The PDK used here is IHP SG13G2 with a modified .lib file: the timing, capacitance and power values were changed, while the .lef, .gds and wire RC files are unchanged. All results below are for the modified .lib, and differ from what the original PDK gives.

## config.mk

```make
export PLATFORM = ihp-sg13g2
export DESIGN_NAME = display_scheduler_flat
export DESIGN_NICKNAME = d
export VERILOG_FILES = /design/src/rtl/display_scheduler_if.sv /design/src/rtl/display_scheduler.sv /design/src/flat_wrapper.sv
export SDC_FILE = /design/constraint.sdc
export NUM_CORES = 1
export LEC_CHECK = 0
export ABC_AREA = 1
export CAP_MARGIN = 20
export CORE_UTILIZATION = 30
export CTS_BUF_LIST = sg13g2_buf_4 sg13g2_buf_8 sg13g2_buf_16
export DETAILED_ROUTE_END_ITERATION = 10
export DONT_BUFFER_PORTS = 1
export LIB_FILES = /design/modified/sg13g2_stdcell_typ_1p20V_25C.lib
export PLACE_DENSITY = 0.52
export REMOVE_ABC_BUFFERS = 1
export SKIP_CTS_REPAIR_TIMING = 1
export SYNTH_ARGS = -nofsm -noshare
export SYNTH_HDL_FRONTEND = slang
export SYNTH_SLANG_ARGS = --single-unit
```

## constraint.sdc

```tcl
create_clock -name clk -period 3.66 [get_ports clk]
set_clock_uncertainty 0.2 [all_clocks]
set_input_delay 0 -clock clk [delete_from_list [all_inputs] [get_ports clk]]
set_output_delay 0 -clock clk [all_outputs]
set_load 0.01 [all_outputs]
```

## src/rtl/display_scheduler_if.sv

```systemverilog
// Bundle between the display requesters and the scheduler.
// master = requester side, slave = scheduler side.
interface display_scheduler_if #(
    parameter int NREQ = 4
);
    logic [NREQ-1:0]      req;
    logic [16*NREQ-1:0]   value;
    logic [NREQ-1:0]      grant;
    logic [1:0]           owner;
    logic [15:0]          disp_value;
    logic                 disp_blank;
    logic                 switch_pulse;

    modport master (
        output req, value,
        input  grant, owner, disp_value, disp_blank, switch_pulse
    );

    modport slave (
        input  req, value,
        output grant, owner, disp_value, disp_blank, switch_pulse
    );
endinterface

```

## src/rtl/display_scheduler.sv

```systemverilog
// Round-robin owner scheduler for the shared 4-digit display, with minimum dwell
// and a blanking gap between owners. Define DISP_SCHED_PRIO_EN for requester-0 priority.
module display_scheduler #(
    parameter int          NREQ  = 4,
    parameter logic [15:0] DWELL = 16'd5000,
    parameter logic [7:0]  BLANK = 8'd4
) (
    input logic          clk,
    input logic          rst,
    display_scheduler_if.slave bus
);

    typedef enum logic [1:0] {
        S_IDLE  = 2'd0,
        S_DWELL = 2'd1,
        S_OPEN  = 2'd2,
        S_BLANK = 2'd3
    } state_t;

    localparam logic [15:0] DWELL_LAST = DWELL - 16'd1;
    localparam logic [7:0]  BLANK_LAST = BLANK - 8'd1;

    state_t            state_q, state_d;
    logic [NREQ-1:0]   grant_q, grant_d;
    logic [1:0]        owner_q, owner_d;
    logic [1:0]        ptr_q, ptr_d;
    logic [1:0]        next_q, next_d;
    logic [15:0]       dwell_q, dwell_d;
    logic [7:0]        blank_q, blank_d;
    logic [15:0]       disp_value_q, disp_value_d;
    logic              disp_blank_q;
    logic              switch_q, switch_d;

    logic [3:0]        req_pad;
    logic [3:0]        grant_pad;
    logic [63:0]       value_pad;
    logic [2:0]        pick_all;
    logic [2:0]        pick_other;
    logic              do_grant, do_switch;
    logic [1:0]        grant_idx, switch_idx;
    logic [3:0]        onehot;

    // Returns {found, index}: first asserted request at or after start, wrapping.
    function automatic logic [2:0] rr_pick(input logic [3:0] r, input logic [1:0] start);
        logic [2:0] pick;
        int j;
        pick = 3'b000;
        for (int i = NREQ - 1; i >= 0; i--) begin
            j = int'(start) + i;
            if (j >= NREQ) j = j - NREQ;
            if (r[2'(j)]) pick = {1'b1, 2'(j)};
        end
`ifdef DISP_SCHED_PRIO_EN
        if (r[0]) pick = 3'b100;
`endif
        return pick;
    endfunction

    assign req_pad    = 4'(bus.req);
    assign grant_pad  = 4'(grant_q);
    assign value_pad  = 64'(bus.value);
    assign pick_all   = rr_pick(req_pad, ptr_q);
    // The current owner is masked so a switch always lands on someone else.
    assign pick_other = rr_pick(req_pad & ~grant_pad, ptr_q);

    always_comb begin
        state_d      = state_q;
        grant_d      = grant_q;
        owner_d      = owner_q;
        ptr_d        = ptr_q;
        next_d       = next_q;
        dwell_d      = dwell_q;
        blank_d      = blank_q;
        disp_value_d = disp_value_q;
        switch_d     = 1'b0;
        do_grant     = 1'b0;
        grant_idx    = 2'd0;
        do_switch    = 1'b0;
        switch_idx   = 2'd0;
        onehot       = 4'b0000;

        case (state_q)
            S_IDLE: begin
                if (pick_all[2]) begin
                    do_grant  = 1'b1;
                    grant_idx = pick_all[1:0];
                end
            end
            S_DWELL, S_OPEN: begin
                if (!req_pad[owner_q]) begin
                    if (pick_other[2]) begin
                        do_switch  = 1'b1;
                        switch_idx = pick_other[1:0];
                    end else begin
                        state_d = S_IDLE;
                        grant_d = '0;
                    end
                end
`ifdef DISP_SCHED_PRIO_EN
                else if (owner_q != 2'd0 && req_pad[0]) begin
                    do_switch  = 1'b1;
                    switch_idx = 2'd0;
                end
`endif
                // The last dwell cycle already follows the open-state rules.
                else if (state_q == S_OPEN || dwell_q == DWELL_LAST) begin
                    if (pick_other[2]) begin
                        do_switch  = 1'b1;
                        switch_idx = pick_other[1:0];
                    end else begin
                        state_d = S_OPEN;
                    end
                end else begin
                    dwell_d = dwell_q + 16'd1;
                end
            end
            S_BLANK: begin
                if (blank_q == BLANK_LAST) begin
                    if (req_pad[next_q]) begin
                        do_grant  = 1'b1;
                        grant_idx = next_q;
                    end else if (pick_all[2]) begin
                        do_grant  = 1'b1;
                        grant_idx = pick_all[1:0];
                    end else begin
                        state_d = S_IDLE;
                    end
                end else begin
                    blank_d = blank_q + 8'd1;
                end
            end
            default: begin
                state_d = S_IDLE;
                grant_d = '0;
            end
        endcase

        if (do_switch) begin
            if (BLANK == 8'd0) begin
                do_grant  = 1'b1;
                grant_idx = switch_idx;
            end else begin
                state_d = S_BLANK;
                grant_d = '0;
                next_d  = switch_idx;
                blank_d = 8'd0;
            end
        end

        if (do_grant) begin
            onehot   = 4'b0001 << grant_idx;
            state_d  = S_DWELL;
            grant_d  = onehot[NREQ-1:0];
            owner_d  = grant_idx;
            ptr_d    = (int'(grant_idx) == NREQ - 1) ? 2'd0 : grant_idx + 2'd1;
            dwell_d  = 16'd0;
            switch_d = 1'b1;
        end

        if (grant_d != '0) disp_value_d = value_pad[{owner_d, 4'b0000} +: 16];
    end

    always_ff @(posedge clk or negedge rst) begin
        if (!rst) begin
            state_q      <= S_IDLE;
            grant_q      <= '0;
            owner_q      <= 2'd0;
            ptr_q        <= 2'd0;
            next_q       <= 2'd0;
            dwell_q      <= 16'd0;
            blank_q      <= 8'd0;
            disp_value_q <= 16'h0000;
            disp_blank_q <= 1'b1;
            switch_q     <= 1'b0;
        end else begin
            state_q      <= state_d;
            grant_q      <= grant_d;
            owner_q      <= owner_d;
            ptr_q        <= ptr_d;
            next_q       <= next_d;
            dwell_q      <= dwell_d;
            blank_q      <= blank_d;
            disp_value_q <= disp_value_d;
            disp_blank_q <= (grant_d == '0);
            switch_q     <= switch_d;
        end
    end

    assign bus.grant        = grant_q;
    assign bus.owner        = owner_q;
    assign bus.disp_value   = disp_value_q;
    assign bus.disp_blank   = disp_blank_q;
    assign bus.switch_pulse = switch_q;

endmodule

```

## src/flat_wrapper.sv

```systemverilog
// flat-port wrapper written by rule: the top's interface ports become plain ports
module display_scheduler_flat 
#(
    parameter int          NREQ  = 4,
    parameter logic [15:0] DWELL = 16'd5000,
    parameter logic [7:0]  BLANK = 8'd4
)
  (clk, rst, bus_req, bus_value, bus_grant, bus_owner, bus_disp_value, bus_disp_blank, bus_switch_pulse);
  display_scheduler_if #(.NREQ(NREQ)) bus_i ();
  input logic clk;
  input logic rst;
  input wire logic [$bits(bus_i.req)-1:0] bus_req;
  input wire logic [$bits(bus_i.value)-1:0] bus_value;
  output wire logic [$bits(bus_i.grant)-1:0] bus_grant;
  output wire logic [$bits(bus_i.owner)-1:0] bus_owner;
  output wire logic [$bits(bus_i.disp_value)-1:0] bus_disp_value;
  output wire logic [$bits(bus_i.disp_blank)-1:0] bus_disp_blank;
  output wire logic [$bits(bus_i.switch_pulse)-1:0] bus_switch_pulse;
  assign bus_i.req = bus_req;
  assign bus_i.value = bus_value;
  assign bus_grant = bus_i.grant;
  assign bus_owner = bus_i.owner;
  assign bus_disp_value = bus_i.disp_value;
  assign bus_disp_blank = bus_i.disp_blank;
  assign bus_switch_pulse = bus_i.switch_pulse;
  display_scheduler #(.NREQ(NREQ), .DWELL(DWELL), .BLANK(BLANK)) u_core (.clk(clk), .rst(rst), .bus(bus_i));
endmodule
```

## ihp-sg13g2_excerpts/config.mk

```make
# Some lines of ihp-sg13g2/config.mk
# A value set with ?= is a default, which the design's own settings replace.
export DONT_USE_CELLS += \
sg13g2_lgcp_1 \
sg13g2_sighold \
sg13g2_slgcp_1 \
sg13g2_dfrbp_2
export IO_PLACER_V ?= Metal2
export IO_PLACER_H ?= Metal3
export MIN_ROUTING_LAYER    ?= Metal2
export MAX_ROUTING_LAYER    ?= Metal5
```

## ihp-sg13g2_excerpts/tech.lef

```lef
# Some lines of ihp-sg13g2/lef/sg13g2_tech.lef
LAYER Metal2
  TYPE ROUTING ;
  DIRECTION VERTICAL ;
  PITCH 0.48 ;
  WIDTH 0.20 ;
END Metal2
LAYER Metal3
  TYPE ROUTING ;
  DIRECTION HORIZONTAL ;
  PITCH 0.42 ;
  WIDTH 0.20 ;
END Metal3
LAYER Metal4
  TYPE ROUTING ;
  DIRECTION VERTICAL ;
  PITCH 0.48 ;
  WIDTH 0.20 ;
END Metal4
LAYER Metal5
  TYPE ROUTING ;
  DIRECTION HORIZONTAL ;
  PITCH 0.42 ;
  WIDTH 0.20 ;
END Metal5
# Some lines of ihp-sg13g2/lef/sg13g2_stdcell.lef
SITE CoreSite
  CLASS CORE ;
  SIZE 0.48 BY 3.78 ;
END CoreSite
```

## ihp-sg13g2_excerpts/setRC.tcl

```tcl
# Some lines of ihp-sg13g2/setRC.tcl
# kohm/um and pF/um, for estimates until the routed wires are extracted.
set_layer_rc -layer Metal2 -resistance 2.53519E-03 -capacitance 1.69121E-04
set_layer_rc -layer Metal3 -resistance 1.54329E-03 -capacitance 1.82832E-04
set_layer_rc -layer Metal4 -resistance 6.31424E-04 -capacitance 1.66454E-04
set_layer_rc -layer Metal5 -resistance 6.84051E-04 -capacitance 8.57431E-05
set_wire_rc -signal -resistance 2.07259E-03 -capacitance 1.73072E-04
set_wire_rc -clock -resistance 2.48603E-03 -capacitance 1.44812E-04
```

## ihp-sg13g2_excerpts/modified/cells.lib

```liberty
/* Modified .lib (not the original IHP SG13G2 values) */
/* Excerpt of the modified library that the flow read. Cells: for some kinds of gate, the type with
   the most total area after synthesis (run 1). Some cells of the worst setup path after layout (run
   1) are included. Delay tables are given for some arcs of that path, cut to the rows and columns
   near its slews and loads. The other tables are samples, cut to their first index points.
   Everything else is left out. */
/* /design/modified/sg13g2_stdcell_typ_1p20V_25C.lib (modified) */
library (sg13g2_stdcell_typ_1p20V_25C) {
  delay_model : table_lookup;
  capacitive_load_unit (1,pf);
  leakage_power_unit : "1pW";
  time_unit : "1ns";
  voltage_unit : "1V";
  nom_voltage : 1.2;
  power_lut_template (POWER_7x7ds1) {
    variable_1 : input_transition_time;
    variable_2 : total_output_net_capacitance;
  }
  lu_table_template (TIMING_DELAY_7x7ds1) {
    variable_1 : input_net_transition;
    variable_2 : total_output_net_capacitance;
  }
  power_lut_template (passive_POWER_7x1ds1) {
    variable_1 : input_transition_time;
  }
  cell (sg13g2_a21oi_1) {
    area : 9.072;
    cell_leakage_power : 210.638;
    pin (Y) {
      direction : "output";
      function : "!((A1*A2)+B1)";
      timing () {
        related_pin : "A1";
        timing_sense : negative_unate;
        timing_type : combinational;
        cell_rise (TIMING_DELAY_7x7ds1) {
          index_1 ("0.0186, 0.0966, 0.174");
          index_2 ("0.001, 0.0234, 0.039");
          values ( \
            "0.0379973, 0.144749, 0.217676", \
            "0.0588447, 0.171041, 0.244311", \
            "0.0702566, 0.193146, 0.267349" \
          );
        }
      }
    }
    pin (A1) {
      direction : "input";
      capacitance : 0.00325503;
    }
    pin (A2) {
      direction : "input";
      capacitance : 0.00329345;
    }
    pin (B1) {
      direction : "input";
      capacitance : 0.00310855;
    }
  }
  cell (sg13g2_and3_1) {
    area : 12.7008;
    cell_leakage_power : 233.193;
    pin (X) {
      direction : "output";
      function : "(A*B*C)";
      timing () {
        related_pin : "A";
        timing_sense : positive_unate;
        timing_type : combinational;
        cell_rise (TIMING_DELAY_7x7ds1) {
          index_1 ("0.0186, 0.0966");
          index_2 ("0.001, 0.0234, 0.039");
          values ( \
            "0.0593343, 0.109235, 0.138251", \
            "0.080322, 0.13056, 0.159766" \
          );
        }
      }
    }
    pin (A) {
      direction : "input";
      capacitance : 0.00299215;
    }
    pin (B) {
      direction : "input";
      capacitance : 0.002967;
    }
    pin (C) {
      direction : "input";
      capacitance : 0.00297653;
    }
  }
  cell (sg13g2_buf_8) {
    area : 23.5872;
    cell_leakage_power : 1710.94;
    pin (X) {
      direction : "output";
      function : "A";
    }
    pin (A) {
      direction : "input";
      capacitance : 0.0105359;
    }
  }
  cell (sg13g2_dfrbpq_1) {
    area : 48.9888;
    cell_leakage_power : 959.77;
    pin (Q) {
      direction : "output";
      function : "IQ";
      timing () {
        related_pin : "CLK";
        timing_sense : non_unate;
        timing_type : rising_edge;
        cell_rise (TIMING_DELAY_7x7ds1) {
          index_1 ("0.0186, 0.0966");
          index_2 ("0.0234, 0.039, 0.0648");
          values ( \
            "0.268083, 0.320495, 0.407458", \
            "0.314239, 0.366792, 0.453322" \
          );
        }
      }
    }
    pin (CLK) {
      direction : "input";
      capacitance : 0.00321283;
      internal_power () {
        rise_power (passive_POWER_7x1ds1) {
          index_1 ("0.0186, 0.0966, 0.174");
          values ( \
            "0.0133666, 0.0128992, 0.0129311" \
          );
        }
      }
    }
    pin (D) {
      direction : "input";
      capacitance : 0.00164676;
    }
    pin (RESET_B) {
      direction : "input";
      capacitance : 0.00590053;
    }
    ff (IQ,IQN) {
      clear : "RESET_B'";
      clocked_on : "CLK";
      next_state : "D";
    }
  }
  cell (sg13g2_dlygate4sd3_1) {
    area : 16.3296;
    pin (X) {
      direction : "output";
      function : "A";
      timing () {
        related_pin : "A";
        timing_sense : positive_unate;
        timing_type : combinational;
        cell_rise (TIMING_DELAY_7x7ds1) {
          index_1 ("0.0186, 0.0966");
          index_2 ("0.001, 0.0234");
          values ( \
            "0.379556, 0.465251", \
            "0.424236, 0.509972" \
          );
        }
      }
    }
    pin (A) {
      direction : "input";
      capacitance : 0.00184715;
    }
  }
  cell (sg13g2_inv_1) {
    area : 5.4432;
    cell_leakage_power : 85.0543;
    pin (Y) {
      direction : "output";
      function : "!(A)";
      internal_power () {
        related_pin : "A";
        rise_power (POWER_7x7ds1) {
          index_1 ("0.0186, 0.0966, 0.174");
          index_2 ("0.001, 0.0234, 0.039");
          values ( \
            "0.00150319, 0.001933, 0.00192709", \
            "0.00150274, 0.00169374, 0.00176963", \
            "0.00168439, 0.0016386, 0.00168445" \
          );
        }
      }
    }
    pin (A) {
      direction : "input";
      capacitance : 0.00378503;
    }
  }
  cell (sg13g2_inv_2) {
    area : 7.2576;
    pin (Y) {
      direction : "output";
      function : "!(A)";
      timing () {
        related_pin : "A";
        timing_sense : negative_unate;
        timing_type : combinational;
        cell_fall (TIMING_DELAY_7x7ds1) {
          index_1 ("0.0186, 0.0966");
          index_2 ("0.001, 0.0468");
          values ( \
            "0.0128041, 0.0530335", \
            "0.0253214, 0.0867643" \
          );
        }
      }
    }
    pin (A) {
      direction : "input";
      capacitance : 0.00749084;
    }
  }
  cell (sg13g2_nand2_1) {
    area : 7.2576;
    cell_leakage_power : 172.241;
    pin (Y) {
      direction : "output";
      function : "!(A*B)";
      timing () {
        related_pin : "A";
        timing_sense : negative_unate;
        timing_type : combinational;
        cell_rise (TIMING_DELAY_7x7ds1) {
          index_1 ("0.0186, 0.0966");
          index_2 ("0.001, 0.0234, 0.039");
          values ( \
            "0.0140852, 0.0538534, 0.0806595", \
            "0.0270975, 0.0802981, 0.10806" \
          );
        }
      }
      timing () {
        related_pin : "B";
        timing_sense : negative_unate;
        timing_type : combinational;
        cell_rise (TIMING_DELAY_7x7ds1) {
          index_1 ("0.0186, 0.0966");
          index_2 ("0.001, 0.0234");
          values ( \
            "0.016417, 0.0559469", \
            "0.0323867, 0.0827533" \
          );
        }
      }
      internal_power () {
        related_pin : "B";
        rise_power (POWER_7x7ds1) {
          index_1 ("0.0186, 0.0966");
          index_2 ("0.001, 0.0234, 0.039");
          values ( \
            "0.00163043, 0.00175375, 0.00173312", \
            "0.00150292, 0.00163996, 0.00164431" \
          );
        }
      }
    }
    pin (A) {
      direction : "input";
      capacitance : 0.00282821;
    }
    pin (B) {
      direction : "input";
      capacitance : 0.00291856;
    }
  }
  cell (sg13g2_nand2_2) {
    area : 10.8864;
    pin (Y) {
      direction : "output";
      function : "!(A*B)";
      timing () {
        related_pin : "A";
        timing_sense : negative_unate;
        timing_type : combinational;
        cell_fall (TIMING_DELAY_7x7ds1) {
          index_1 ("0.0186, 0.0966");
          index_2 ("0.001, 0.0468");
          values ( \
            "0.0172106, 0.0796619", \
            "0.0301718, 0.105329" \
          );
        }
      }
    }
    pin (A) {
      direction : "input";
      capacitance : 0.00547979;
    }
    pin (B) {
      direction : "input";
      capacitance : 0.00559887;
    }
  }
  cell (sg13g2_nand3_1) {
    area : 9.072;
    pin (Y) {
      direction : "output";
      function : "!(A*B*C)";
      timing () {
        related_pin : "A";
        timing_sense : negative_unate;
        timing_type : combinational;
        cell_rise (TIMING_DELAY_7x7ds1) {
          index_1 ("0.0186, 0.0966, 0.174");
          index_2 ("0.001, 0.0234");
          values ( \
            "0.0158835, 0.0554201", \
            "0.0305624, 0.0820682", \
            "0.0378464, 0.103244" \
          );
        }
      }
    }
    pin (A) {
      direction : "input";
      capacitance : 0.00282217;
    }
    pin (B) {
      direction : "input";
      capacitance : 0.0029493;
    }
    pin (C) {
      direction : "input";
      capacitance : 0.00291959;
    }
  }
  cell (sg13g2_nor2_1) {
    area : 7.2576;
    cell_leakage_power : 128.531;
    pin (Y) {
      direction : "output";
      function : "!(A+B)";
      timing () {
        related_pin : "A";
        timing_sense : negative_unate;
        timing_type : combinational;
        cell_rise (TIMING_DELAY_7x7ds1) {
          index_1 ("0.0186, 0.0966, 0.174");
          index_2 ("0.001, 0.0234, 0.039");
          values ( \
            "0.0390115, 0.160813, 0.244307", \
            "0.0610179, 0.189757, 0.273533", \
            "0.0729752, 0.215012, 0.299856" \
          );
        }
      }
    }
    pin (A) {
      direction : "input";
      capacitance : 0.00282783;
    }
    pin (B) {
      direction : "input";
      capacitance : 0.00271473;
    }
  }
  cell (sg13g2_o21ai_1) {
    area : 9.072;
    cell_leakage_power : 208.956;
    pin (Y) {
      direction : "output";
      function : "!((A1+A2)*B1)";
      timing () {
        related_pin : "A1";
        timing_sense : negative_unate;
        timing_type : combinational;
        cell_rise (TIMING_DELAY_7x7ds1) {
          index_1 ("0.0186, 0.0966, 0.174");
          index_2 ("0.001, 0.0234, 0.039");
          values ( \
            "0.0441154, 0.147594, 0.218449", \
            "0.0629299, 0.168981, 0.240024", \
            "0.0751634, 0.187285, 0.258587" \
          );
        }
      }
    }
    pin (A1) {
      direction : "input";
      capacitance : 0.00330412;
    }
    pin (A2) {
      direction : "input";
      capacitance : 0.00327379;
    }
    pin (B1) {
      direction : "input";
      capacitance : 0.00314544;
    }
  }
}
```

(results with the modified .lib)
## Word-level counts from Yosys, hierarchy flattened

Index checks and enable logic that the tools add are counted.

- Word-level logic and storage cells: 140
- Flip-flop bits (word level): 54
- Bits of input ports: 70

- Multiplexer cells: 81
- Bitwise logic cells: 2
- $lt $le $gt $ge: 10
- Equal/unequal tests: 13
- Reduce and logical (&&, ||, !) cells: 12
- Add/subtract/negate cells: 10
- Shifts and indexed selects: 2

Operators by type and width:

| operator | number |
|---|---|
| $mux 16 | 4 |
| $shiftx 64x7->16 | 1 |
| $mux 2 | 22 |
| $mux 1 | 26 |
| $mux 3 | 8 |
| $mux 8 | 3 |
| $bmux 1 s2 | 10 |
| $mux 4 | 5 |
| $add 16x1->16 const B | 1 |
| $eq 16x13->1 const B | 1 |
| $lt 2x4->1 const B | 4 |
| $ge 3x3->1 const B | 3 |
| $add 8x1->8 const B | 1 |
| $eq 8x2->1 const B | 1 |
| $ne 4x4->1 const B | 2 |
| $pmux 2 s2 | 2 |
| $reduce_bool 4->1 | 2 |
| $sub 2x1->2 const B | 4 |
| $add 2x2->3 const B | 2 |
| $lt 2x3->1 const B | 2 |
| $reduce_and 6->1 | 1 |
| $reduce_bool 2->1 | 3 |
| $ne 5x3->1 const B | 1 |
| $and 4x4->4 | 1 |
| other kinds (17) | 20 |

## Logic depth before layout (Yosys ltp)

Gate-level depths: netlist (run 1).

- Word-level depth: 17
- Depth in mapped cells: 23
- Gate-level depth less buffers: 19

## Least setup slack after synthesis (run 1)

No wires, ideal clock.

- Path kind: register to register
- Start point: register u_core.ptr_q[0]
- End point: register u_core.disp_value_q[10], in the netlist u_core.bus.disp_value[10]
- Setup time: 0.139 ns
- Cell stages (with the launch flop): 20
- Data required time: 3.321 ns
- Buffers on the path: 4
- Arrival time: 1.235 ns
- Setup slack: 2.086 ns
- Path through: dfrbpq_1 buf_8 nand2_1 nand2_2 nand2_2 nand3_1 nand3_1 nand2_1 nand2_1 nand2_2 buf_8 nand2_2 nand2_1 nand2_2 nor2_2 buf_4 nand2_2 buf_8 nand2_2 nand2_2

- Word-level cells in the longest chain between the ends: 17

RTL lines:

| what | line | RTL |
|---|---|---|
| start, declared | display_scheduler.sv:26 | `logic [1:0] ptr_q, ptr_d;` |
| start signal, assigned | display_scheduler.sv:179 | `ptr_q <= ptr_d;` |
| $add 2x2->3 | display_scheduler.sv:49 | `j = int'(start) + i;` |
| $ge 3x3->1 or $sub 2x1->2 (tied branches) | display_scheduler.sv:50 | `if (j >= NREQ) j = j - NREQ;` |
| $mux 2 | display_scheduler.sv:50 |  |
| $bmux 1 s2 | display_scheduler.sv:51 | `if (r[2'(j)]) pick = {1'b1, 2'(j)};` |
| $mux 1 (implied by the code) (2 in a row) | display_scheduler.sv:51 |  |
| $mux 3 (4 in a row) | display_scheduler.sv:51 |  |
| $mux 2 or $mux 1 (tied branches) | - |  |
| $mux 2 or $mux 1 (tied branches) | display_scheduler.sv:119, display_scheduler.sv:106 |  |
| $mux 2 or $mux 1 (tied branches) | display_scheduler.sv:118, display_scheduler.sv:90 |  |
| $pmux 2 s2 or $mux 1 (tied branches) | display_scheduler.sv:82 | `case (state_q)` |
| $shl 1x2->4 or $mux 4 (tied branches) | display_scheduler.sv:151, display_scheduler.sv:138 |  |
| $mux 4 (*) | display_scheduler.sv:150 | `if (do_grant) begin` |
| net u_core.grant_d[3] | display_scheduler.sv:24 | `logic [NREQ-1:0] grant_q, grant_d;` |
| $reduce_bool 4->1 (*) | display_scheduler.sv:160 | `if (grant_d != '0) disp_value_d = value_pad[{owner_d, 4'b0000} +: 16];` |
| end signal, assigned | display_scheduler.sv:183 | `disp_value_q <= disp_value_d;` |
| end, declared | display_scheduler.sv:30 | `logic [15:0] disp_value_q, disp_value_d;` |

The timed path passes the listed nets; every way through them passes the cells marked *. The select of a mux whose other input is x is not followed.
A chain may end at the register's enable or synchronous reset.

## Worst setup path in the final report (run 1)

- Start point: register u_core.ptr_q[0]
- End point: register u_core.disp_value_q[10], in the netlist u_core.bus.disp_value[10]

- Word-level cells in the longest chain between the ends: 17

RTL lines:

| what |
|---|
| branches (longest 17 deep; another with $add 2x2->3) |

Parallel ways; which one is timed is not known. The select of a mux whose other input is x is not followed.

## The excerpt's cells in the synthesized netlist (run 1)

Cells by type:

| cell | number | area (µm²) |
|---|---|---|
| dfrbpq_1 | 54 | 2645.4 |
| nand2_1 | 133 | 965.3 |
| nand3_1 | 106 | 961.6 |
| inv_1 | 111 | 604.2 |
| nand2_2 | 34 | 370.1 |
| o21ai_1 | 18 | 163.3 |
| buf_8 | 6 | 141.5 |
| nor2_1 | 9 | 65.3 |
| a21oi_1 | 7 | 63.5 |
| and3_1 | 4 | 50.8 |
| inv_2 | 3 | 21.8 |
| types not in the excerpt (13) | 105 | 1041.4 |
| total | 590 | 7094.2 |

## Slew, load and delay along the final worst setup path (run 1)

Loads are pin plus wire capacitance. Wire resistance can move a delay away from a plain table lookup.

- Path kind: register to register
- Clock arrival at the launching flip-flop: 0.2141 ns

Arcs:

| cell | pins | transitions | input wire delay (ns) | input slew (ns) | fanout | load (pF) | cell delay (ns) | output arrival (ns) |
|---|---|---|---|---|---|---|---|---|
| dfrbpq_1 | CLK->Q | rise->rise | 0.0000 | 0.0394 | 6 | 0.0362 | 0.3230 | 0.5370 |
| buf_1 | A->X | rise->rise | 0.0004 | 0.1835 | 8 | 0.0360 | 0.2286 | 0.7660 |
| nand2_1 | B->Y | rise->fall | 0.0004 | 0.1680 | 1 | 0.0035 | 0.0536 | 0.8200 |
| nand2_1 | B->Y | fall->rise | 0.0000 | 0.0315 | 2 | 0.0106 | 0.0366 | 0.8566 |
| nand2_1 | B->Y | rise->fall | 0.0001 | 0.0346 | 2 | 0.0113 | 0.0521 | 0.9088 |
| nand2_2 | B->Y | fall->rise | 0.0001 | 0.0473 | 1 | 0.0102 | 0.0298 | 0.9387 |
| inv_2 | A->Y | rise->fall | 0.0001 | 0.0237 | 3 | 0.0111 | 0.0227 | 0.9615 |
| nand4_1 | C->Y | fall->rise | 0.0001 | 0.0170 | 1 | 0.0082 | 0.0331 | 0.9948 |
| nand2_2 | A->Y | rise->fall | 0.0001 | 0.0374 | 2 | 0.0075 | 0.0296 | 1.0244 |
| nand2_1 | A->Y | fall->rise | 0.0000 | 0.0228 | 2 | 0.0095 | 0.0302 | 1.0546 |
| buf_1 | A->X | rise->rise | 0.0001 | 0.0434 | 8 | 0.0361 | 0.1775 | 1.2323 |
| buf_1 | A->X | rise->rise | 0.0006 | 0.1678 | 8 | 0.0379 | 0.2302 | 1.4631 |
| buf_1 | A->X | rise->rise | 0.0006 | 0.1763 | 6 | 0.0255 | 0.1946 | 1.6583 |
| buf_1 | A->X | rise->rise | 0.0003 | 0.1217 | 7 | 0.0289 | 0.1886 | 1.8472 |
| nand3_1 | C->Y | rise->fall | 0.0003 | 0.1364 | 1 | 0.0062 | 0.0778 | 1.9254 |
| nand3_1 | A->Y | fall->rise | 0.0001 | 0.0591 | 1 | 0.0049 | 0.0314 | 1.9568 |
| dlygate4sd3_1 | A->X | rise->rise | 0.0001 | 0.0384 | 1 | 0.0049 | 0.4058 | 2.3627 |
| nand2_1 | A->Y | rise->fall | 0.0000 | 0.0453 | 1 | 0.0038 | 0.0313 | 2.3940 |
| dlygate4sd3_1 | A->X | fall->fall | 0.0000 | 0.0234 | 1 | 0.0061 | 0.4173 | 2.8114 |
| nand2_2 | B->Y | fall->rise | 0.0000 | 0.0499 | 1 | 0.0060 | 0.0262 | 2.8377 |
| nand2_2 | A->Y | rise->fall | 0.0000 | 0.0320 | 1 | 0.0033 | 0.0226 | 2.8603 |

- Arrival time: 2.8604 ns
- Data required time: 3.5452 ns
- Setup slack: 0.6848 ns

(results with the modified .lib)
==> results of run 1 <==
cells in the mapped netlist:
cell type  count  share of area, %
nand2b_1      37               4.7
a21oi_1        7              0.90
inv_4          3              0.46
a22oi_1        2              0.31
dfrbpq_1      54                37
nand2_2       34               5.2
buf_8          6               2.0
nand4_1       24               3.7
inv_2          3              0.31
a21o_1         2              0.36
and2_1         3              0.38
buf_1          9              0.92
nand3b_1       4              0.72
inv_1        111               8.5
nand3_1      106                14
o21ai_1       18               2.3
nor2_1         9              0.92
a221oi_1       2              0.41
nor3_1         4              0.51
buf_2         10               1.3
buf_4          3              0.61
and3_1         4              0.72
nor2_2         2              0.31
nand2_1      133                14
stage by stage:
step                total power, W  cell area (um2)
floorplan                 0.000973             6750
global placement          0.000983             6990
detailed placement        0.000983             6990
CTS                        0.00135             7210
global route               0.00142             8230
finish                     0.00138             8230
worst max-delay path by stage:
stage               startpoint                   endpoint  cells after the start
2_1_floorplan  u_core.ptr_q[0]        u_core.bus.owner[0]                      9
3_3_place_gp   u_core.ptr_q[0]  u_core.bus.disp_value[10]                     18
3_5_place_dp   u_core.ptr_q[0]  u_core.bus.disp_value[10]                     18
4_1_cts        u_core.ptr_q[0]  u_core.bus.disp_value[10]                     18
5_1_grt        u_core.ptr_q[0]  u_core.bus.disp_value[10]                     20
6_report       u_core.ptr_q[0]  u_core.bus.disp_value[10]                     20
final cells by class:
type	count	share of cell area (%)
Timing Repair Buffer	93	15.3
Clock buffer	9	2.58
Sequential cell	54	32.1
Clock inverter	2	0.132
Inverter	117	8.00
Multi-Input combinational cell	391	41.9
worst max-delay path, delay by kind of cell (launching register included):
kind	cells	cell delay, ns
buf+inv	8	1.87
flops	1	0.32
simple gates	12	0.45
cell families (layout without fill, tap and decap cells):
| logic type | after synthesis | count (layout) | synth area share [%] |
|---|---|---|---|
| AND/OR/NAND/NOR | 360 | 360 | 44.3 |
| flip-flops | 54 | 54 | 37.3 |
| AO/OA/AOI/OAI | 31 | 31 | 4.27 |
| buffers and inverters | 145 | 221 | 14.1 |
power groups by stage:
stage / clock, W / sequential [W] / combinational (W)
2_1_floorplan: 0 / 0.000940 / 0.0000330
3_3_place_gp: 0 / 0.000943 / 0.0000406
3_5_place_dp: 0 / 0.000943 / 0.0000405
4_1_cts: 0.000374 / 0.000933 / 0.0000405
5_1_grt: 0.000395 / 0.000933 / 0.0000903
6_report: 0.000368 / 0.000933 / 0.0000821
layer usage:
layer | part of all wire [%] | vias up | GRT usage (%)
Metal1 | - | 2050 | -
Metal2 | 50 | 1723 | 13.6
Metal3 | 47 | 95 | 10.1
Metal4 | 3.3 | 2 | 0.100
Metal5 | 0.0062 | - | 0
state kept, by name (all words and copies together) (netlist names):
register,cells
u_core.ptr_q,2
u_core.bus.grant,4
u_core.blank_q,8
u_core.state_q,2
u_core.bus.disp_value,16
u_core.bus.disp_blank,1
u_core.bus.owner,2
u_core.bus.switch_pulse,1
u_core.next_q,2
u_core.dwell_q,16
==> key figures, run 1 <==
Detailed routing
  – Total via count in the routed design: 3870
  – Antenna Violating Nets Remaining: 0
  – WL per Instance: ~24 um
  – Total wire length: 16.0 mm
  – Post-detailed-route DRC marker count: 0
  – Initial DRC Count: 183
  – Via density: 5.81
  – Number of detailed-route iterations in the first pass: 4
  – Routed length on Metal4: 524 um
  – Metal3 routed WL: 7.48 mm
  – Metal2 wire length: 8.03 mm

Cells and area
  – Footprint of the multi-input gates: 3450 um2
  – Fill cell instance count of the final layout: 1562
  – Leading cell types in the layout, fill and taps excluded: nand2_1 (133), inv_1 (113), nand3_1 (106)
  – Commonest non-fill, non-tap cell in the layout: nand2_1
  – Post-route insts no fill: 666
  – Fin nets: 736
  – ANT cells: 0
  – Final core utilization: 35.6%
  – Share of final-layout standard cells stronger than drive strength 1: 7.81%
  – Area taken by flip-flops and latches: between 2000 and 3000 um2
  – Synthesis-to-layout area growth: 16.1%

Global routing
  – Vias in the first global route: 3777
  – Global route overflow: 0
  – Pin count of the biggest net entering global routing: 55
  – Initial antenna violation count: 0
  – Wire length of the first global-routing pass: about 24 mm
  – Overall global routing resource usage: under 10%

Logic synthesis
  – Count of unique library cells instantiated by Yosys: 24
  – Average size of a mapped cell: roughly 12 um2
  – Post-synthesis cell count: 590
  – Sequential share of the synthesized area: 37.3%
  – Netlist area before placement: just over 7000 um2
  – Number of register bits inferred by synthesis: 54
  – Number of warnings printed during yosys synthesis: 1

Clocking
  – Root Driver: buf_8
  – Clock transition at the registers of the reported paths: roughly 0.04 ns
  – Max H-tree Level: 3
  – Clock tree from TritonCTS: built
  – # clock sinks: 54
  – CTS Buffer Depth: 2
  – Cts bufs inserted: 9
  – Source-to-sink clock delay at the later pin of the worst-skew pair: 0.21 ns

Placed design
  – Total placed cells including tap cells: 594
  – Placer's final routability congestion estimate: 0.587
  – Half-perimeter wire length of the detailed placement result: ~12 mm
  – Count of input and output buffers: 0
  – Pre-CTS setup slack: roughly 1.6 ns

Floorplan
  – IO Count: 94
  – Core Box Area: around 23000 um2
  – Initial core utilization: 30.6%
  – Tapcells: 0
  – Rows: 40
  – Total Die Area: around 36000 um2
  – Die boundary width: 189 um
  – Vertical extent of the die: 189 um

Status
  – Outcome: finished with violations
  – Violated checks: fanout limit

Timing
  – Peak Freq: 336 MHz
  – Pins over their slew limit: 0
  – Number of endpoints failing setup at the final stage: 0
  – Sum of negative setup slack: 0 ns
  – Actual transition at the worst max-transition pin: approximately 0.31 ns
  – Number of max-fanout violations in the final report: 1
  – Setup ws final: between 0.6 and 0.7 ns
  – Headroom to the max-slew limit: 87.8%
  – Worst hold-check slack: 0.131 ns
  – Portion of the clock cycle consumed by the worst path in the final layout: between 80% and 90%
  – Post-layout min period: 2.98 ns
  – Number of endpoints with negative hold slack in the final report: 0
  – Setup repair after global routing missed its margin: no

Worst setup path
  – Type of the worst setup path: reg2reg
  – Biggest fanout along the worst timing path: 8
  – Register-to-Register Path Depth: 20
  – Worst setup EP type: register
  – Startpoint Class: register
  – Arrival time reported for the critical path endpoint: 2.86 ns
  – Stage delay of the slowest cell on the critical path: 0.42 ns
  – FF-to-FF setup slack: 0.68 ns
  – Terminus of the critical flop-to-flop path: u_core.bus.disp_value[10]
  – Launch point of the worst reg-to-reg path: u_core.ptr_q[0]
  – Critical-path cell list: buf_1 -> nand2_1 -> nand2_1 -> nand2_1 -> nand2_2 -> inv_2 -> nand4_1 -> nand2_2 -> nand2_1 -> buf_1 -> buf_1 -> buf_1 -> buf_1 -> nand3_1 -> nand3_1 -> dlygate4sd3_1 -> nand2_1 -> dlygate4sd3_1 -> nand2_2 -> nand2_2
  – WP data required: 3.55 ns
  – CP max-delay cell: dlygate4sd3_1

Power and ir drop
  – NetSw: approximately 0.00021 W
  – Switching power as a share of total power: between 10% and 20%
  – Internal power contribution: between 0.001 and 0.0015 W
  – Leakage Power: 2010 nW
  – Fraction of power consumed by combinational cells: 5.9%
  – Worst vdd ir: 3.29 mV
  – Power density relative to cell area: 168 nW/um2
  – Clk network pwr share: 26.6%
  – Share of power burned in registers: between 60% and 70%

Min path
  – Critical hold path startpoint: u_core.blank_q[4]
  – Number of cells on the worst hold path: 2
  – Endpoint of the worst hold path: u_core.blank_q[4]
  – Hold/Removal Path Class: reg2reg

Run
  – Count of maximum capacitance violations: 0
No activity file was read; power rests on OpenSTA's default activity.
==> inputs of run 2 (changes only) <==
- clock period: 3.66 -> 3.1 ns (I/O delays scaled with it)
(results with the modified .lib)
==> key figures, run 2 (synthesis gave the netlist of run 1 again) <==
Status
  – Outcome: finished with violations
  – Violated checks: hold timing, fanout limit

Detailed routing
  – WL per Instance: roughly 24 um
  – Post-detailed-route DRC marker count: 0
  – Via density: 5.86
  – Antenna Violating Nets Remaining: 0
  – Total via count in the routed design: 3978
  – Initial DRC Count: 222
  – Total wire length: roughly 16 mm
  – Number of detailed-route iterations in the first pass: 4

Worst setup path
  – Worst setup EP type: register
  – Startpoint Class: register
  – Biggest fanout along the worst timing path: 8
  – Register-to-Register Path Depth: 20
  – WP data required: 2.98 ns
  – FF-to-FF setup slack: 0.35 ns
  – Arrival time reported for the critical path endpoint: around 2.6 ns
  – Launch point of the worst reg-to-reg path: u_core.ptr_q[0]
  – Type of the worst setup path: reg2reg
  – Terminus of the critical flop-to-flop path: u_core.bus.disp_value[13]

Min path
  – Critical hold path startpoint: bus_req[3]
  – Number of cells on the worst hold path: 10
  – Hold/Removal Path Class: in2reg
  – Endpoint of the worst hold path: u_core.bus.grant[3]

Power and ir drop
  – Power density relative to cell area: roughly 190 nW/um2
  – Worst vdd ir: 2.44 mV
  – Leakage Power: around 2000 nW

Timing
  – Portion of the clock cycle consumed by the worst path in the final layout: 88.6%
  – Post-layout min period: 2.75 ns
  – Number of endpoints failing setup at the final stage: 0
  – Worst hold-check slack: -0.0161 ns
  – Number of endpoints with negative hold slack in the final report: 2
  – Setup repair after global routing missed its margin: no
  – Headroom to the max-slew limit: 88.2%
  – Sum of negative setup slack: 0 ns
  – Peak Freq: 364 MHz
  – Number of max-fanout violations in the final report: 1
  – Pins over their slew limit: 0
  – Actual transition at the worst max-transition pin: 0.297 ns

Global routing
  – Global route overflow: 0
  – Initial antenna violation count: 0
  – Vias in the first global route: 3751
  – Pin count of the biggest net entering global routing: 55
  – Wire length of the first global-routing pass: 24.0 mm
  – Overall global routing resource usage: 5.74%

Placed design
  – Placer's final routability congestion estimate: 0.600
  – Half-perimeter wire length of the detailed placement result: roughly 12 mm
  – Count of input and output buffers: 0

Clocking
  – Clock transition at the registers of the reported paths: 0.04 ns
  – Clock tree from TritonCTS: built
  – CTS Buffer Depth: 2
  – # clock sinks: between 50 and 60
  – Max H-tree Level: 3
  – Root Driver: buf_8
  – Cts bufs inserted: 9
  – Source-to-sink clock delay at the later pin of the worst-skew pair: about 0.21 ns

Floorplan
  – Initial core utilization: roughly 30%
  – Tapcells: 0
  – Vertical extent of the die: 189 um
  – Total Die Area: 35600 um2
  – Die boundary width: 189 um
  – Rows: 40
  – IO Count: 94
  – Core Box Area: 23200 um2

Cells and area
  – ANT cells: 0
  – Leading cell types in the layout, fill and taps excluded: nand2_1 (133), inv_1 (113), nand3_1 (106)
  – Footprint of the multi-input gates: 3450 um2
  – Fin nets: roughly 750
  – Fill cell instance count of the final layout: roughly 1500
  – Synthesis-to-layout area growth: 19.1%
  – Area taken by flip-flops and latches: 2650 um2
  – Share of final-layout standard cells stronger than drive strength 1: 7.66%
  – Commonest non-fill, non-tap cell in the layout: nand2_1

Run
  – Count of maximum capacitance violations: 0
==> run 2: cell types whose count changed in the layout (fill, tap and decap cells not counted) <==
cell / before / now
dlygate4sd3_1: 60 / 73
==> run 2: final cells by class <==
cell class                      count  share of cell area (%)
Sequential cell                    54                    31.3
Clock inverter                      2                   0.129
Clock buffer                        9                    2.51
Multi-Input combinational cell    391                    40.8
Timing Repair Buffer              106                    17.4
Inverter                          117                    7.80
==> run 2: how the worst max path moves through the flow <==
stage | start | end | slack, ns
floorplan | u_core.ptr_q[0] | u_core.bus.owner[0] | 1.19
global placement | u_core.ptr_q[0] | u_core.bus.disp_value[8] | 0.94
detailed placement | u_core.ptr_q[0] | u_core.bus.disp_value[8] | 0.85
CTS | u_core.ptr_q[0] | u_core.bus.disp_value[8] | 0.83
global route | u_core.ptr_q[0] | u_core.bus.disp_value[13] | 0.15
finish | u_core.ptr_q[0] | u_core.bus.disp_value[13] | 0.35
==> run 2: layer usage <==
layer,up-vias,global-route usage (%),routed length (um),share of wire (%)
Metal2,1782,13.2,8000,50
Metal5,-,0,0,0
Metal3,121,10.1,7490,47
Metal4,0,0,606,3.8
Metal1,2075,-,-,-
==> run 2: power by group <==
part | switching [W] | internal [W] | total, W
clock | 0.000192 | 0.000235 | 0.000429
sequential | 0.00000796 | 0.00109 | 0.00110
combinational | 0.0000463 | 0.0000625 | 0.000109
total | 0.000246 | 0.00139 | 0.00164
==> run 2: metrics by stage <==
stage	worst slack (ns)	area [um2]	power (W)	utilization, %	std cells
floorplan	1.19	6750	0.00115	-	562
global placement	0.937	6990	0.00116	30.2	594
detailed placement	0.846	6990	0.00116	30.2	594
CTS	0.831	7210	0.00159	31.1	605
global route	0.149	8450	0.00169	36.5	679
finish	0.354	8450	0.00164	36.5	679
==> run 2: worst max-delay path, cell delays in order (launching register included) <==
cell and delay [ns]:
dfrbpq_1 0.32, inv_4 0.05, buf_1 0.16, nand2_1 0.04
nand2_1 0.04, nand2_1 0.04, nand2_2 0.04, inv_2 0.03
nand4_1 0.09, nand2_2 0.03, buf_1 0.16, nand2_1 0.12
nand3_1 0.10, buf_1 0.20, nand2b_1 0.06, nand3_1 0.02
dlygate4sd3_1 0.39, nand2_1 0.04, dlygate4sd3_1 0.42, nand2_2 0.03
nand2_2 0.02
==> inputs of run 3 (changes only) <==
- clock period: 3.1 -> 3.3 ns (I/O delays scaled with it)
(results with the modified .lib)
==> key figures, run 3 (synthesis gave the netlist of run 1 again) <==
Cells and area
  – Leading cell types in the layout, fill and taps excluded: nand2_1 (133), inv_1 (113), nand3_1 (106)
  – Share of final-layout standard cells stronger than drive strength 1: 7.85%
  – Commonest non-fill, non-tap cell in the layout: nand2_1
  – Footprint of the multi-input gates: 3450 um2
  – Area taken by flip-flops and latches: 2650 um2
  – Fill cell instance count of the final layout: around 1600
  – Fin nets: between 700 and 800
  – Final core utilization: 35.3%
  – ANT cells: 0
  – Synthesis-to-layout area growth: 15.3%

Global routing
  – Wire length of the first global-routing pass: 24.1 mm
  – Pin count of the biggest net entering global routing: 55
  – Global route overflow: 0
  – Initial antenna violation count: 0
  – Overall global routing resource usage: 5.72%
  – Vias in the first global route: 3788

Floorplan
  – Vertical extent of the die: 189 um
  – Tapcells: 0
  – Total Die Area: 35600 um2
  – Rows: 40
  – Initial core utilization: 30.6%
  – Die boundary width: around 190 um
  – Core Box Area: about 23000 um2
  – IO Count: 94

Placed design
  – Half-perimeter wire length of the detailed placement result: 12.1 mm
  – Placer's final routability congestion estimate: 0.600
  – Count of input and output buffers: 0

Timing
  – Number of endpoints with negative hold slack in the final report: 3
  – Setup repair after global routing missed its margin: no
  – Peak Freq: roughly 340 MHz
  – Portion of the clock cycle consumed by the worst path in the final layout: 88.9%
  – Sum of negative setup slack: 0 ns
  – Number of endpoints failing setup at the final stage: 0
  – Actual transition at the worst max-transition pin: approximately 0.31 ns
  – Pins over their slew limit: 0
  – Worst hold-check slack: -0.0203 ns
  – Post-layout min period: 2.93 ns
  – Headroom to the max-slew limit: 87.7%
  – Number of max-fanout violations in the final report: 1

Power and ir drop
  – Power density relative to cell area: 186 nW/um2
  – Leakage Power: 2010 nW
  – Worst vdd ir: 2.14 mV

Detailed routing
  – Via density: 5.78
  – Total via count in the routed design: 3825
  – WL per Instance: 23.1 um
  – Routed length on Metal4: 391 um
  – Metal2 wire length: 7.52 mm
  – Antenna Violating Nets Remaining: 0
  – Post-detailed-route DRC marker count: 0
  – Metal3 routed WL: about 7.4 mm
  – Number of detailed-route iterations in the first pass: 4
  – Total wire length: between 15 and 20 mm
  – Initial DRC Count: 149

Worst setup path
  – Startpoint Class: register
  – Arrival time reported for the critical path endpoint: 2.81 ns
  – Worst setup EP type: register
  – Type of the worst setup path: reg2reg
  – WP data required: about 3.2 ns
  – Biggest fanout along the worst timing path: 8
  – Register-to-Register Path Depth: 19

Clocking
  – CTS Buffer Depth: 2
  – Max H-tree Level: 3
  – Cts bufs inserted: 9
  – # clock sinks: 54
  – Source-to-sink clock delay at the later pin of the worst-skew pair: 0.21 ns
  – Root Driver: buf_8
  – Clock tree from TritonCTS: built
  – Clock transition at the registers of the reported paths: 0.04 ns

Run
  – Count of maximum capacitance violations: 0

Status
  – Outcome: finished with violations
  – Violated checks: hold timing, fanout limit

Min path
  – Hold/Removal Path Class: in2reg
  – Number of cells on the worst hold path: 11
run 3: cell count changes in the layout (fill, tap and decap cells not counted), sizes merged:
cell	previous run	this run
buf	42	41
dlygate4sd3	73	57
run 3: worst max-delay path: stages, from the launching register on:
cell,delay [ns]
dfrbpq_1,0.32
buf_1,0.22
nand2_1,0.06
nand2_2,0.03
nand2_2,0.03
nand3_1,0.05
nand4_1,0.08
nand2_2,0.03
buf_1,0.14
inv_1,0.10
o21ai_1,0.20
inv_2,0.05
buf_1,0.15
buf_1,0.19
nand3_1,0.05
dlygate4sd3_1,0.40
nand2_1,0.03
dlygate4sd3_1,0.41
nand2_1,0.03
nand2_1,0.02
run 3: area by class of cell:
class / instances / area share (%)
Clock inverter: 2 / 0.133
Inverter: 117 / 8.05
Multi-Input combinational cell: 391 / 42.2
Sequential cell: 54 / 32.3
Clock buffer: 9 / 2.60
Timing Repair Buffer: 89 / 14.7
run 3: power breakdown:
group,internal [W],total (W),switching (W)
Clock,0.000221,0.000397,0.000174
Sequential,0.00103,0.00103,0.00000779
Combinational,0.0000490,0.0000897,0.0000406
run 3: layer usage:
metal   part of all wire (%)  global-route usage [%]
Metal5                     0                       0
Metal4                   2.6                   0.125
Metal3                    48                    10.0
Metal2                    49                    13.0
run 3: metrics by stage:
step | cell area, um2 | total power, W | instances | worst slack (ns)
floorplan | 6750 | 0.00108 | 562 | 1.39
global placement | 6980 | 0.00109 | 593 | 1.20
detailed placement | 6980 | 0.00109 | 593 | 1.18
CTS | 7200 | 0.00149 | 604 | 1.16
global route | 8180 | 0.00156 | 662 | 0.176
finish | 8180 | 0.00152 | 662 | 0.365
run 3: final timing paths:
path	from	end	slack, ns
min in group asynchronous	rst	u_core.blank_q[4]	0.38
max reg2reg	u_core.ptr_q[0]	u_core.bus.disp_value[2]	0.37
min reg2reg	u_core.blank_q[7]	u_core.blank_q[7]	0.12
max in group asynchronous	rst	u_core.dwell_q[5]	2.45
min	bus_req[1]	u_core.bus.grant[0]	-0.02
max	u_core.ptr_q[0]	u_core.bus.disp_value[2]	0.37
